### src/rtl/logic_accum_unit.sv
// rtl/logic_accum_unit.sv - registered eight-function bitwise logic unit with optional accumulator
//
// Ports:
//   clk, reset               rising-edge clock, synchronous active-high reset
//   in_valid / in_ready      input handshake for a, b, op, acc_mode
//   a, b                     WIDTH-bit operands (b unused when acc_mode=1)
//   op                       0 AND, 1 OR, 2 NOT a, 3 NOR, 4 XOR, 5 NAND, 6 XNOR, 7 PASS a
//   acc_mode                 take B from the accumulator and write the result back to it
//   acc_clear                load ACC_INIT into the accumulator on the next edge
//   out_valid / out_ready    output handshake for result, zero, parity
//   result, zero, parity     registered function output and its flags
//   acc                      current accumulator value

module logic_accum_unit #(
    parameter int               WIDTH    = 16,
    parameter logic [WIDTH-1:0] ACC_INIT = '0
) (
    input  logic             clk,
    input  logic             reset,
    input  logic             in_valid,
    output logic             in_ready,
    input  logic [WIDTH-1:0] a,
    input  logic [WIDTH-1:0] b,
    input  logic [2:0]       op,
    input  logic             acc_mode,
    input  logic             acc_clear,
    output logic             out_valid,
    input  logic             out_ready,
    output logic [WIDTH-1:0] result,
    output logic             zero,
    output logic             parity,
    output logic [WIDTH-1:0] acc
);

    localparam logic [2:0] OP_AND  = 3'd0;
    localparam logic [2:0] OP_OR   = 3'd1;
    localparam logic [2:0] OP_NOTA = 3'd2;
    localparam logic [2:0] OP_NOR  = 3'd3;
    localparam logic [2:0] OP_XOR  = 3'd4;
    localparam logic [2:0] OP_NAND = 3'd5;
    localparam logic [2:0] OP_XNOR = 3'd6;
    localparam logic [2:0] OP_PASS = 3'd7;

    logic             accept;
    logic             deliver;
    logic [WIDTH-1:0] operand_b;
    logic [WIDTH-1:0] func_out;

    // The result slot frees up in the same cycle it is drained, so a new
    // operand can enter every cycle while downstream keeps up.
    assign in_ready  = !out_valid || out_ready;
    assign accept    = in_valid && in_ready;
    assign deliver   = out_valid && out_ready;
    assign operand_b = acc_mode ? acc : b;

    always_comb begin
        func_out = '0;
        case (op)
            OP_AND:  func_out = a & operand_b;
            OP_OR:   func_out = a | operand_b;
            OP_NOTA: func_out = ~a;
            OP_NOR:  func_out = ~(a | operand_b);
            OP_XOR:  func_out = a ^ operand_b;
            OP_NAND: func_out = ~(a & operand_b);
            OP_XNOR: func_out = ~(a ^ operand_b);
            OP_PASS: func_out = a;
            default: func_out = '0;
        endcase
    end

    always_ff @(posedge clk) begin
        if (reset) begin
            out_valid <= 1'b0;
            result    <= '0;
            zero      <= 1'b1;
            parity    <= 1'b0;
        end else if (accept) begin
            out_valid <= 1'b1;
            result    <= func_out;
            zero      <= (func_out == '0);
            parity    <= ^func_out;
        end else if (deliver) begin
            out_valid <= 1'b0;
        end
    end

    // Clear takes priority over write-back; the op itself already used the
    // pre-clear accumulator through operand_b.
    always_ff @(posedge clk) begin
        if (reset) begin
            acc <= ACC_INIT;
        end else if (acc_clear) begin
            acc <= ACC_INIT;
        end else if (accept && acc_mode) begin
            acc <= func_out;
        end
    end

endmodule

### config.mk
export PLATFORM = ihp-sg13g2
export DESIGN_NAME = logic_accum_unit
export DESIGN_NICKNAME = d
export VERILOG_FILES = /design/src/rtl/logic_accum_unit.sv
export SDC_FILE = /design/constraint.sdc
export NUM_CORES = 1
export LEC_CHECK = 0
export ABC_AREA = 1
export BUFFER_PORTS_ARGS = -buffer_cell sg13g2_buf_4
export CELL_PAD_IN_SITES_DETAIL_PLACEMENT = 1
export CELL_PAD_IN_SITES_GLOBAL_PLACEMENT = 1
export CORE_MARGIN = 25
export CORE_UTILIZATION = 46
export DETAILED_ROUTE_END_ITERATION = 8
export PLACE_DENSITY = 0.94
export REMOVE_ABC_BUFFERS = 1
export SYNTH_ARGS = -nofsm -noshare
export SYNTH_HDL_FRONTEND = slang
export SYNTH_SLANG_ARGS = --single-unit
### constraint.sdc
create_clock -name clk -period 3.6 [get_ports clk]
set_input_delay 0.18 -clock clk [delete_from_list [all_inputs] [get_ports clk]]
set_output_delay 0.18 -clock clk [all_outputs]
set_load 0.02 [all_outputs]
# Word level (Yosys, flattened, before mapping)
# Index checks and enable logic that the tools add are counted.
[totals] ff_bits=35 latch_bits=0 ramBits=0 romBits=0 in_bits=41 output_inout_bits=36 elab_cells=33 memories=0
[op_classes] n_addsub=0 multipliers=0 div=0 n_lt_le_gt_ge=0 n_eq_ne=7 n_shift=0 mux=4 bitwise_logic=7 n_reduce_logical=10
[ops] operator="16-bit one-hot mux with 8 select lines" count=1
[ops] operator="16-bit inverter" count=4
[ops] operator="16-bit bitwise AND" count=1
[ops] operator="16-bit logical NOT" count=1
[ops] operator="16-bit two-way mux" count=1
[ops] operator="16-bit OR" count=1
[ops] operator="16-bit XOR reduction" count=1
[ops] operator="16-bit bitwise XOR" count=1
[ops] operator="3-bit equality test (second input constant)" count=4
[ops] operator="3-bit by 2-bit equality test with 1-bit output (second input constant)" count=2
[ops] operator="3-bit by 1-bit equality test with 1-bit output (second input constant)" count=1
[ops] operator="1-bit logical AND" count=3
[ops] operator="3-bit logical NOT" count=1
[ops] operator="1-bit two-way mux" count=2
[ops] operator="2-bit nonzero test" count=1
[ops] operator="2-bit OR reduction" count=1
[ops] operator="1-bit logical NOT" count=1
[ops] operator="1-bit logical OR" count=1

# Longest topological paths before layout
[depth] depth_word=5 mapped_depth=21 mapped_depth_nobuf=19

# Worst setup path after synthesis
# No wires, ideal clock.
[synth_timing] path_kind="input port to flip-flop" from="input port acc_mode" to="register parity" setup_ns=0.118 arrival_ns=1.293 t_required_ns=3.482 slack_ns=2.189 stages=16 n_path_buf=2 cell_sequence="buf_16 inv_16 buf_16 nand2_1 nand2_2 nand2_2 o21ai_1 nand2b_1 nor2_2 xnor2_1 nand2_2 nand2_2 xor2_1 nand2_1 nor2b_2 nor2b_2"
[synth_via] elab_chain_cells=5 elab_cells_between_ends=9 classes_between="mux: 2; bitwise: 6; reduce/logical: 1"
[synth_rtl] item="from (decl)" line="25" text="input logic acc_mode,"
[synth_rtl] item="16-bit two-way mux (*)" line="54" text="assign operand_b = acc_mode ? acc : b;"
[synth_rtl] item="16-bit bitwise XOR (tied with other cells)" line="63, 65"
[synth_rtl] item="16-bit inverter (on tied branches)" line="65, 62, 64"
[synth_rtl] item="16-bit one-hot mux with 8 select lines (*)" line="58" text="case (op)"
[synth_rtl] item="16-bit XOR reduction (*)" line="81" text="parity <= ^func_out;"
[synth_rtl] item="to (signal assigned)" line="81"
[synth_rtl] item="to (decl)" line="31" text="output logic parity,"
# Mark *: on every way between the ends. The rest lies on a longest branch, timed or not.
# A chain may end at the register's enable or synchronous reset.

# Worst setup path after layout
# Same ends and word-level chain as after synthesis.

==> impl_metrics.ini <==
[timing]
min_period_ps = 1931
setup_violations = 0
skew_ps = 5.722
relSlewSlack_pct = 88.46
setup-tns-final_ps = 0
rsz0062_at_grt = false
period_share_pct = 53.64
hold_viol = 0
maxSlewViolCount = 0
drv_fanout = 0
max_freq_mhz = 517.8
tightest_slew_ps = 289.4

[setup_path]
startpoint_type = input port
r2r_end = parity$_SDFFE_PP0P_
cp-end-kind = flop
reg2reg_slack_ps = 1960
slowest_delay_ps = 260
cp_slowest_cell = buf_1
crit_required_ps = 3720
r2r_start = acc[13]$_SDFFE_PP0P_
crit_family = simple AND/OR/NAND/NOR gates
path_cells = buf_4 -> buf_1 -> buf_1 -> nand2_1 -> nand2_1 -> nand2_1 -> nand2_1 -> nand2_1 -> nand2_1 -> nand2_1 -> nor2b_2 -> nand2_1 -> nand2_1 -> nand2_1 -> nand2_2 -> xor2_1 -> nand2_1 -> nor2b_2 -> nor2b_2
crit_top_cell = nand2_1
critPathBufInv = 3
crit_fanout = 8
worstSetupPathType = in2reg
arrival_ps = 2050
ff2ff_path_depth = 16

[placement]
dp_hpwl_um = 15640
io_buffers = 76
place_congestion = 0.5120

[global_routing]
grt_pass1_vias = 4298
track_usage_pct = 8.840
gr-total-overflow = 0
grt_pass1_wl_um = 29120
grt_max_degree = 9
antenna_found_initial = 0

[detailed_routing]
ant_nets = 0
wl_metal4_um = 924
post_drt_wl_per_cell_um = 26.05
metal2Wirelength_um = 10210
wl_metal3_um = 7544
vias = 4205
drc = 0
post_drt_via_cell_ratio = 5.865
drt_wl_total_um = 18680
drtIter0Drc = 306
dr.pass1.iters = 4

[yosys]
synth_seq_area_share_pct = 26.00
avgSynthCellArea_um2 = 11.22
syn_area_mm2 = 0.006595
yosys_warnings = 1
synth_cell_types = 25
ys_ff_latch = 35
syn_inst = 588
ys.flop_type = dfrbpq_1

[cts]
holdBufCountCts = 0
cts_resized = 0
cts_htree_levels = 3
numCtsBuffers = 9
insertion_delay_ps = 230
clockBufferDepth = 2
cts.sinks = 35
cts_tree = done
cts_setup_buffers = 0
clkTransAtPathRegs_ps = 50
cts-root-buf = buf_4

[finish]
drive_gt1_share_pct = 20.50
fill_cells = 1127
final_cell_mix = 219 x nand2_1, 85 x buf_4, 64 x nand3_1
finalNetCount = 755
diodes = 0
final_common_cell = nand2_1
syn_to_final_growth_pct = 20.05

[power_and_ir_drop]
power_uw = 1142
p_clk_share_pct = 17.9
seq_power_share_pct = 49.6
internal_power_uw = 799.5
switching_share_pct = 29.98
pwr-share-comb_pct = 32.5
power_per_cell_area_mw_per_mm2 = 144.3
leakagePower_uw = 0.3366
peakVddDrop_uv = 1914
p_switching_uw = 342.4

[worst_hold_path]
hold_path_depth = 2
hold_end = out_valid$_SDFFE_PP0P_
hold_path_class = in2reg
worstHoldStart = reset

[floorplanning]
n_tap_cell = 0
die_area_mm2 = 0.02881
die_h_um = 169.7
initial_core_util_pct = 47.28
die_width_um = 169.7
core_area_mm2 = 0.01395
io_pins = 77
rows = 31

[run]
maxCapViolCount = 0

[run_status]
outcome = completed
==> through the flow <==
step / setup slack [ps] / instances / hold slack [ps] / cell area [um^2] / utilization [%]
6_report: 1669 / 717 / 79.44 / 7918 / 56.76
5_1_grt: 1515 / 717 / 47.83 / 7918 / 56.76
4_1_cts: 1706 / 717 / 59.95 / 7918 / 56.76
3_5_place_dp: 1460 / 703 / 317.4 / 7760 / 55.63
3_3_place_gp: 1513 / 703 / 317.4 / 7760 / 55.63
2_1_floorplan: 2114 / 599 / 232.7 / 6454 / -
==> synth_stat cells, types with 7 or more instances <==
cell	n	area share (%)
a21oi_1	41	5.6
nand3_1	64	8.8
nor2b_1	19	2.6
dfrbpq_1	35	26
nand2_2	34	5.6
buf_1	9	0.99
nor2b_2	8	1.5
xnor2_1	9	2.0
nor2_1	12	1.3
nor2_2	10	1.7
inv_1	31	2.6
buf_8	7	2.5
o21ai_1	60	8.3
nand2_1	219	24
==> power groups by stage <==
stage | Sequential [uW] | Combinational [uW] | Clock [uW]
after floorplan | 584 | 216 | 0
after global placement | 572 | 348 | 0
after detailed placement | 573 | 367 | 0
after CTS | 567 | 369 | 209
after global routing | 568 | 408 | 225
final | 567 | 371 | 205
==> metal layers <==
metal	GRT usage (%)	vias up	share of wire, %
Metal1	-	2141	-
Metal2	23.74	1934	55
Metal3	12.83	130	40
Metal4	0.04707	0	4.9
Metal5	0	-	0
==> cell families after synthesis <==
group,Yosys count,share of synthesized area (%)
buffers and inverters,61,9.629
flip-flops,35,26.00
AO/OA/AOI/OAI,101,13.89
XOR/XNOR,12,2.641
other,1,0.1100
AND/OR/NAND/NOR,378,47.73
==> worst reg2reg max path, delay by kind of cell, from the launching register on <==
family	cells	stage delay (ps)
compound gates	1	50
xor+xnor	1	150
buf+inv	1	80
simple gates	13	1030
flops	1	220
==> worst max-delay path by stage <==
stage,from,end,slack (ps),depth (start not counted)
after floorplan,out_valid$_SDFFE_PP0P_,acc[0]$_SDFFE_PP0P_,2110,5
after global placement,acc_mode,parity$_SDFFE_PP0P_,1510,19
after detailed placement,acc_mode,parity$_SDFFE_PP0P_,1460,19
after CTS,acc_mode,parity$_SDFFE_PP0P_,1710,19
after global routing,acc_mode,parity$_SDFFE_PP0P_,1520,19
final,acc_mode,parity$_SDFFE_PP0P_,1670,19
==> state kept, by name, indices dropped and copies added, names as in the netlist <==
name and flops:
acc 16, out_valid 1, parity 1, result 16, zero 1
==> final cells by class <==
| type | count | area (um^2) | area share, % |
|---|---|---|---|
| Timing Repair Buffer | 104 | 1306 | 16.50 |
| Inverter | 38 | 246.8 | 3.116 |
| Tie cell | 35 | 254.0 | 3.208 |
| Multi-Input combinational cell | 491 | 4238 | 53.53 |
| Sequential cell | 35 | 1715 | 21.65 |
| Clock inverter | 5 | 27.22 | 0.3437 |
| Clock buffer | 9 | 130.6 | 1.650 |
No activity file was read; power rests on OpenSTA's default activity.
